[config.mk]
export PLATFORM = ihp-sg13g2
export DESIGN_NAME = matmul_stream_ctrl
export DESIGN_NICKNAME = d
export VERILOG_FILES = /design/src/rtl/matmul_stream_ctrl.sv
export SDC_FILE = /design/constraint.sdc
export NUM_CORES = 2
export LEC_CHECK = 0
export BUFFER_PORTS_ARGS = -buffer_cell sg13g2_buf_2
export CORE_ASPECT_RATIO = 1.75
export CORE_UTILIZATION = 35
export DETAILED_ROUTE_END_ITERATION = 7
export SETUP_SLACK_MARGIN = 0.5
export SYNTH_ARGS = -nofsm -noshare
export SYNTH_HDL_FRONTEND = slang
export SYNTH_SLANG_ARGS = --single-unit
[constraint.sdc]
create_clock -name clk -period 1.9 [get_ports clk]
set_clock_uncertainty 0.05 [all_clocks]
set_input_delay 0.57 -clock clk [delete_from_list [all_inputs] [get_ports clk]]
set_output_delay 0.57 -clock clk [all_outputs]
set_load 0.02 [all_outputs]
[src/rtl/matmul_stream_ctrl.sv]
// matmul_stream_ctrl: streams A/B operands into a matrix_mult,
// waits out its latency, then streams the captured product back out.
module matmul_stream_ctrl #(
  parameter int N     = 4,
  parameter int WIDTH = 16,
  parameter int LAT   = 6
) (
  input  logic                                clk,
  input  logic                                rst,
  input  logic [WIDTH-1:0]                    in_data,
  input  logic                                in_valid,
  output logic                                in_ready,
  output logic [N-1:0][N-1:0][WIDTH-1:0]      mat_a,
  output logic [N-1:0][N-1:0][WIDTH-1:0]      mat_b,
  input  logic [N-1:0][N-1:0][2*WIDTH-1:0]    mat_c,
  output logic [2*WIDTH-1:0]                  out_data,
  output logic                                out_valid,
  input  logic                                out_ready,
  output logic                                out_last,
  output logic                                busy
);

  localparam int NN = N * N;
  localparam int IW = $clog2(2 * NN + 1);
  localparam int CW = $clog2(LAT + 2);
  localparam int RW = 2 * WIDTH;

  localparam logic [IW-1:0] LAST_IN  = IW'(2 * NN - 1);
  localparam logic [IW-1:0] LAST_OUT = IW'(NN - 1);
  localparam logic [CW-1:0] WAIT_END = CW'(LAT);

  typedef enum logic [1:0] {
    S_LOAD,
    S_WAIT,
    S_DRAIN
  } state_t;

  state_t state;

  logic [IW-1:0] lidx;
  logic [IW-1:0] didx;
  logic [CW-1:0] wcnt;

  logic [N-1:0][N-1:0][RW-1:0] snap;
  logic [RW-1:0]               sel;

  logic in_hs;
  logic out_hs;
  logic cap;

  // Outputs are decoded from the registered state and
  // forced low while reset is held.
  assign in_ready  = ~rst & (state == S_LOAD);
  assign out_valid = ~rst & (state == S_DRAIN);
  assign out_last  = out_valid & (didx == LAST_OUT);
  assign busy      = ~rst & (state != S_LOAD);
  assign out_data  = out_valid ? sel : '0;

  assign in_hs  = in_valid & in_ready;
  assign out_hs = out_valid & out_ready;
  assign cap    = (state == S_WAIT) & (wcnt == WAIT_END);

  // Sequencer: LOAD -> WAIT (LAT+1 cycles) -> DRAIN -> LOAD.
  always_ff @(posedge clk) begin
    if (rst) begin
      state <= S_LOAD;
      lidx  <= '0;
      didx  <= '0;
      wcnt  <= '0;
    end else begin
      unique case (state)
        S_LOAD: begin
          if (in_hs) begin
            if (lidx == LAST_IN) begin
              lidx  <= '0;
              wcnt  <= '0;
              state <= S_WAIT;
            end else begin
              lidx <= lidx + IW'(1);
            end
          end
        end
        S_WAIT: begin
          if (wcnt == WAIT_END) begin
            wcnt  <= '0;
            didx  <= '0;
            state <= S_DRAIN;
          end else begin
            wcnt <= wcnt + CW'(1);
          end
        end
        S_DRAIN: begin
          if (out_hs) begin
            if (didx == LAST_OUT) begin
              didx  <= '0;
              state <= S_LOAD;
            end else begin
              didx <= didx + IW'(1);
            end
          end
        end
        default: begin
          state <= S_LOAD;
        end
      endcase
    end
  end

  // Operand registers: the load index picks one element of
  // A (first N*N) or B (next N*N), row-major.
  always_ff @(posedge clk) begin
    if (rst) begin
      mat_a <= '0;
      mat_b <= '0;
    end else if (in_hs) begin
      for (int i = 0; i < N; i++) begin
        for (int j = 0; j < N; j++) begin
          if (lidx == IW'(i * N + j))
            mat_a[i][j] <= in_data;
          if (lidx == IW'(NN + i * N + j))
            mat_b[i][j] <= in_data;
        end
      end
    end
  end

  // Product snapshot, taken once at the end of WAIT so later
  // mat_c activity cannot leak into the drained stream.
  always_ff @(posedge clk) begin
    if (rst)
      snap <= '0;
    else if (cap)
      snap <= mat_c;
  end

  // Row-major read mux over the snapshot.
  always_comb begin
    sel = '0;
    for (int k = 0; k < NN; k++) begin
      if (didx == IW'(k))
        sel = snap[k / N][k % N];
    end
  end

endmodule

; ---- After elaboration in Yosys (flattened, before gate mapping)
; Cells that the tools add are included.
[word_totals]
elab_cells = 191
output_inout_bits = 548
inputBits = 532
ff_bits = 1041
[op_classes]
n_mux = 32
bitwise = 8
n_addsub = 3
n_reduce_logical = 42
n_eq_ne = 54
[ops]
columns = cell, count
row1 = two-way mux 32 bit, 17
row2 = == test 6 x 4 -> 1 bit (second input constant), 16
row3 = == test 6 x 5 -> 1 bit (second input constant), 16
row4 = AND reduction 2 bit, 33
row5 = == test 6 x 3 -> 1 bit (second input constant), 8
row6 = == test 6 x 2 -> 1 bit (second input constant), 4
row7 = two-way mux 6 bit, 4
row8 = adder 6 x 1 -> 6 bit (second input constant), 2
row9 = == test 6 x 1 -> 1 bit (second input constant), 2
row10 = logical NOT 6 bit, 2
row11 = one-hot mux 6 bit (2 select lines), 1
row12 = two-way mux 2 bit, 5
row13 = two-way mux 3 bit, 3
row14 = AND 1 bit, 7
row15 = inequality test 2 x 1 -> 1 bit (second input constant), 3
row16 = one-hot mux 2 bit (3 select lines), 1
row17 = one-hot mux 3 bit (2 select lines), 1
row18 = AND reduction 3 bit, 2
row19 = nonzero test 2 bit, 3
row20 = AND reduction 5 bit, 1
row21 = inequality test 2 bit (second input constant), 2
row22 = adder 3 x 1 -> 3 bit (second input constant), 1
row23 = == test 3 bit (second input constant), 1
row24 = == test 2 x 1 -> 1 bit (second input constant), 1
row25 = other kinds (3), 3

; ---- Depth between registers and ports, before layout
[depth]
depth_word = 18
mapped_depth = 10
ltp_nobuf = 5

; ---- Worst setup path after synthesis
; Ideal clock, no wire load.
[synth_path]
kind = input to output
startpoint = in rst
endpoint = out out_data[21]
path_stages = 6
t_arrival_ns = 1.222
n_path_buf = 3
required_time_ns = 1.280
slack_ns = 0.058
path_cell_list = buf_4 inv_1 nand2_1 buf_1 buf_1 a21oi_1
[synth_between]
elab_chain_len = 3
[synth_rtl]
columns = item, line
row1 = "start, declared", 9  ; input logic rst,
row2 = inverter 1 bit, 54  ; assign out_valid = ~rst & (state == S_DRAIN);
row3 = AND 1 bit, 54
row4 = two-way mux 32 bit, 57  ; assign out_data = out_valid ? sel : '0;
row5 = "end, declared", 16  ; output logic [2*WIDTH-1:0] out_data,
; No other way between the ends.

; ---- Worst setup path in the final report
[layout_path]
startpoint = reg didx[0]
endpoint = out out_data[20]
[layout_between]
elab_chain_len = 18
elab_cells_between_ends = 33
cone_classes = eq/ne: 15 / mux: 17 / reduce/logical: 1
[layout_rtl]
columns = item, line
row1 = "start, declared", 41  ; logic [IW-1:0] didx;
row2 = "start signal, assigned", 98  ; didx <= didx + IW'(1);
row3 = logical NOT 6 bit, 140  ; if (didx == IW'(k))
row4 = two-way mux 32 bit (15 in a row), 140
row5 = two-way mux 32 bit (*), 140
row6 = two-way mux 32 bit (*), 57
; Mark *: on every way between the ends. The rest lies on a longest branch, timed or not.

==> key figures <==
Worst setup path
  – Worst reg2reg setup slack: 340 ps
  – Critical path class: register to output port
  – Reg2Reg Depth: 8
  – R2r startpoint: state[1]$_SDFFE_PP0P_
  – Arr. time, crit path: 1990 ps
  – Crit end category: output port
  – CP startpoint: didx[0]$_SDFFE_PP0P_
  – CP required: 1280 ps
  – Worst R2R End: snap[503]$_SDFFE_PP0P_
  – Setup crit start kind: register
  – Crit path max fanout: 6

Placed design
  – Gpl congestion: 0.821
  – Post-place instance area: 114000 um2
  – # port buffers: 1079
  – DP HPWL: 310000 um

Routing
  – WL final: 362000 um
  – Starting DRT DRC Count: 5144
  – Drt drc: 0
  – First-pass DRT Iterations: 6
  – Drt via density: 6.14
  – DR WL/cell: 44.2 um
  – Via count: 50300
  – ANT nets after route: 0

GRT
  – Gr ovfl total: 0
  – First-pass GRT wire length: 478000 um
  – Largest net degree at the start of global routing: 17
  – Vias in the first global route: 48100
  – Initial antenna violation count: 30
  – Overall routing resource usage: 14.8%

Layout
  – Most common cell after layout, fill and taps aside: nand2_1
  – Share of cells above drive strength 1: 36.5%
  – Post-route cell area: 128000 um2
  – Commonest cells after routing, fill and taps aside: 1352 x nand2_1, 1151 x buf_2, 1041 x tiehi
  – Fin util: 48.2%
  – Layout area overhead: 37.0%
  – Number of nets in the layout: 8702

Yosys
  – Cells after synthesis: 5320
  – Ranking of synthesized cells by area: dfrbpq_1 55%, nand2_1 12%, a21oi_1 8.3%, nand2_2 6.2%, a21oi_2 3.4%
  – Warnings, synthesis: 1
  – Main synth FF type: dfrbpq_1
  – Synth cell types: 39
  – Sequential share of the synthesized area: 54.8%
  – Seq cells post-synth: 1041
  – Top cell type by total area after synthesis: dfrbpq_1
  – Synthesized area per cell: 17.5 um2
  – Share of the synthesized area in the top cell type: 54.8%
  – Post-Syn Area: 93100 um2

Power
  – Power per Cell Area: 412 nW/um2
  – Leak Pwr: 9480 nW
  – Peak supply drop: 14.7 mV
  – Final Power: 52.6 mW

Floorplanning
  – Top Ports: 1080
  – N_taps: 0
  – Starting Density: 35.2%
  – Die width: 425 um
  – Die height: 717 um
  – Core ar.: 265000 um2
  – Total die area: 305000 um2
  – FP Rows: 180

Clocking
  – Worst-path clk slew: 20 ps
  – Worst skew pair latency: 430 ps
  – Number of clock sinks: 1041
  – CTS tree: done
  – Clock Tree Buf Depth: 4
  – H-tree depth: 5
  – Clk root buf: buf_16
  – Cts hold-fix bufs: 0
  – TritonCTS buffer count: 180

Run status
  – Outcome: finished, violations left
  – Failing checks: max-fanout violations, negative setup slack

Worst hold path
  – Hold_sp: mat_b[157]$_SDFFE_PP0P_
  – HP Class: register to register
  – Hold Path Cell Cnt: 2
  – Worst Hold End: mat_b[157]$_SDFFE_PP0P_

Timing
  – Final hold viol count: 0
  – RSZ-0062 raised after global routing: true
  – Fin worst setup slack: -710 ps
  – Fmax: 0.383 GHz
  – Slew @ Worst Pin: 356 ps
  – Fin crit share: 137%
  – Final Max Tran Viols: 0
  – Hold Slack: 239 ps
  – Minimum clock period: 2610 ps
  – Number of max-fanout violations in the final report: 2
  – Max_slew headroom: 85.8%
  – Setup violators final: 34

Job
  – Number of max-cap violations: 0
## where the power goes
part / internal [mW] / switching, mW
Clock: 14.1 / 7.28
Sequential: 29.7 / 0.0168
Combinational: 0.458 / 0.992
Total: 44.3 / 8.29
## per-layer routing
| layer | up-vias | wire length, um | share of wire, % | track usage, % |
|---|---|---|---|---|
| Metal1 | 23100 | - | - | - |
| Metal2 | 23900 | 162000 | 45 | 34.8 |
| Metal3 | 3020 | 140000 | 39 | 20.3 |
| Metal4 | 160 | 58400 | 16 | 6.16 |
| Metal5 | - | 770 | 0.21 | 0 |
## worst max-delay path by stage
stage | depth (start not counted) | endpoint
after floorplan | 9 | out_data[22]
after global placement | 9 | out_data[24]
after detailed placement | 9 | out_data[24]
after CTS | 9 | out_data[24]
after global routing | 11 | out_data[31]
final | 12 | out_data[20]
## cell families (layout without fill, tap and decap cells)
group                  Yosys count  after routing  synth area share (%)
XOR/XNOR                         8              8                 0.125
flip-flops                    1041           1041                  54.8
AND/OR/NAND/NOR               2382           2382                  21.7
other                            1           1047               0.00779
multiplexers                    54             54                  1.07
buffers and inverters          547           2360                  8.14
AO/OA/AOI/OAI                 1287           1287                  14.2
## metrics by stage
step	setup WS (ps)	instances	TNS, ps
final	-710	8179	-20780
after global routing	-865	8173	-25970
after floorplan	248	6360	0
after global placement	-558	7855	-30490
after CTS	-767	8147	-22120
after detailed placement	-570	7857	-36900
## sequential cells by signal, indices dropped and copies added, names as in the netlist
signal  cells
wcnt        3
lidx        6
mat_b     256
didx        6
mat_a     256
snap      512
state       2
## critical path, cell delays in order, from the launching register on
cell	delay, ps
dfrbpq_2	190
buf_8	70
buf_1	80
or2_2	200
buf_1	110
nor3_2	150
buf_2	120
buf_8	90
buf_16	80
a22oi_1	140
and4_1	130
a21oi_2	100
buf_8	100
## synth_stat cells (10+ instances only)
| master | n |
|---|---|
| a21oi_1 | 851 |
| dfrbpq_1 | 1041 |
| nand2b_1 | 30 |
| nand3_1 | 11 |
| a22oi_1 | 199 |
| nand2_2 | 530 |
| nor2_1 | 43 |
| and4_1 | 42 |
| buf_1 | 179 |
| nand2_1 | 1545 |
| or2_1 | 30 |
| nor2b_1 | 16 |
| nand4_1 | 31 |
| nor3_1 | 14 |
| mux2_1 | 53 |
| o21ai_1 | 12 |
| buf_4 | 131 |
| a21oi_2 | 218 |
| buf_8 | 105 |
| buf_2 | 105 |
| buf_16 | 20 |
| nor2_2 | 25 |
| and2_1 | 29 |
| nor3_2 | 10 |
## timing repair
action / 4_1_cts / 5_1_grt
setup endpoints to repair: 1395 / 1519
gates resized for setup: 451 / 197
setup buffers: 105 / 26
pin swaps: 92 / 51
## layout make-up
type / count / area, um2
Antenna cell: 6 / 32.7
Clock buffer: 184 / 8350
Clock inverter: 1 / 5.44
Fill cell: 15300 / 137000
Inverter: 7 / 76.2
Multi-Input combinational cell: 3731 / 35700
Sequential cell: 1041 / 51200
Tie cell: 1041 / 7560
Timing Repair Buffer: 2168 / 24700
No activity file was read; power rests on OpenSTA's default activity.
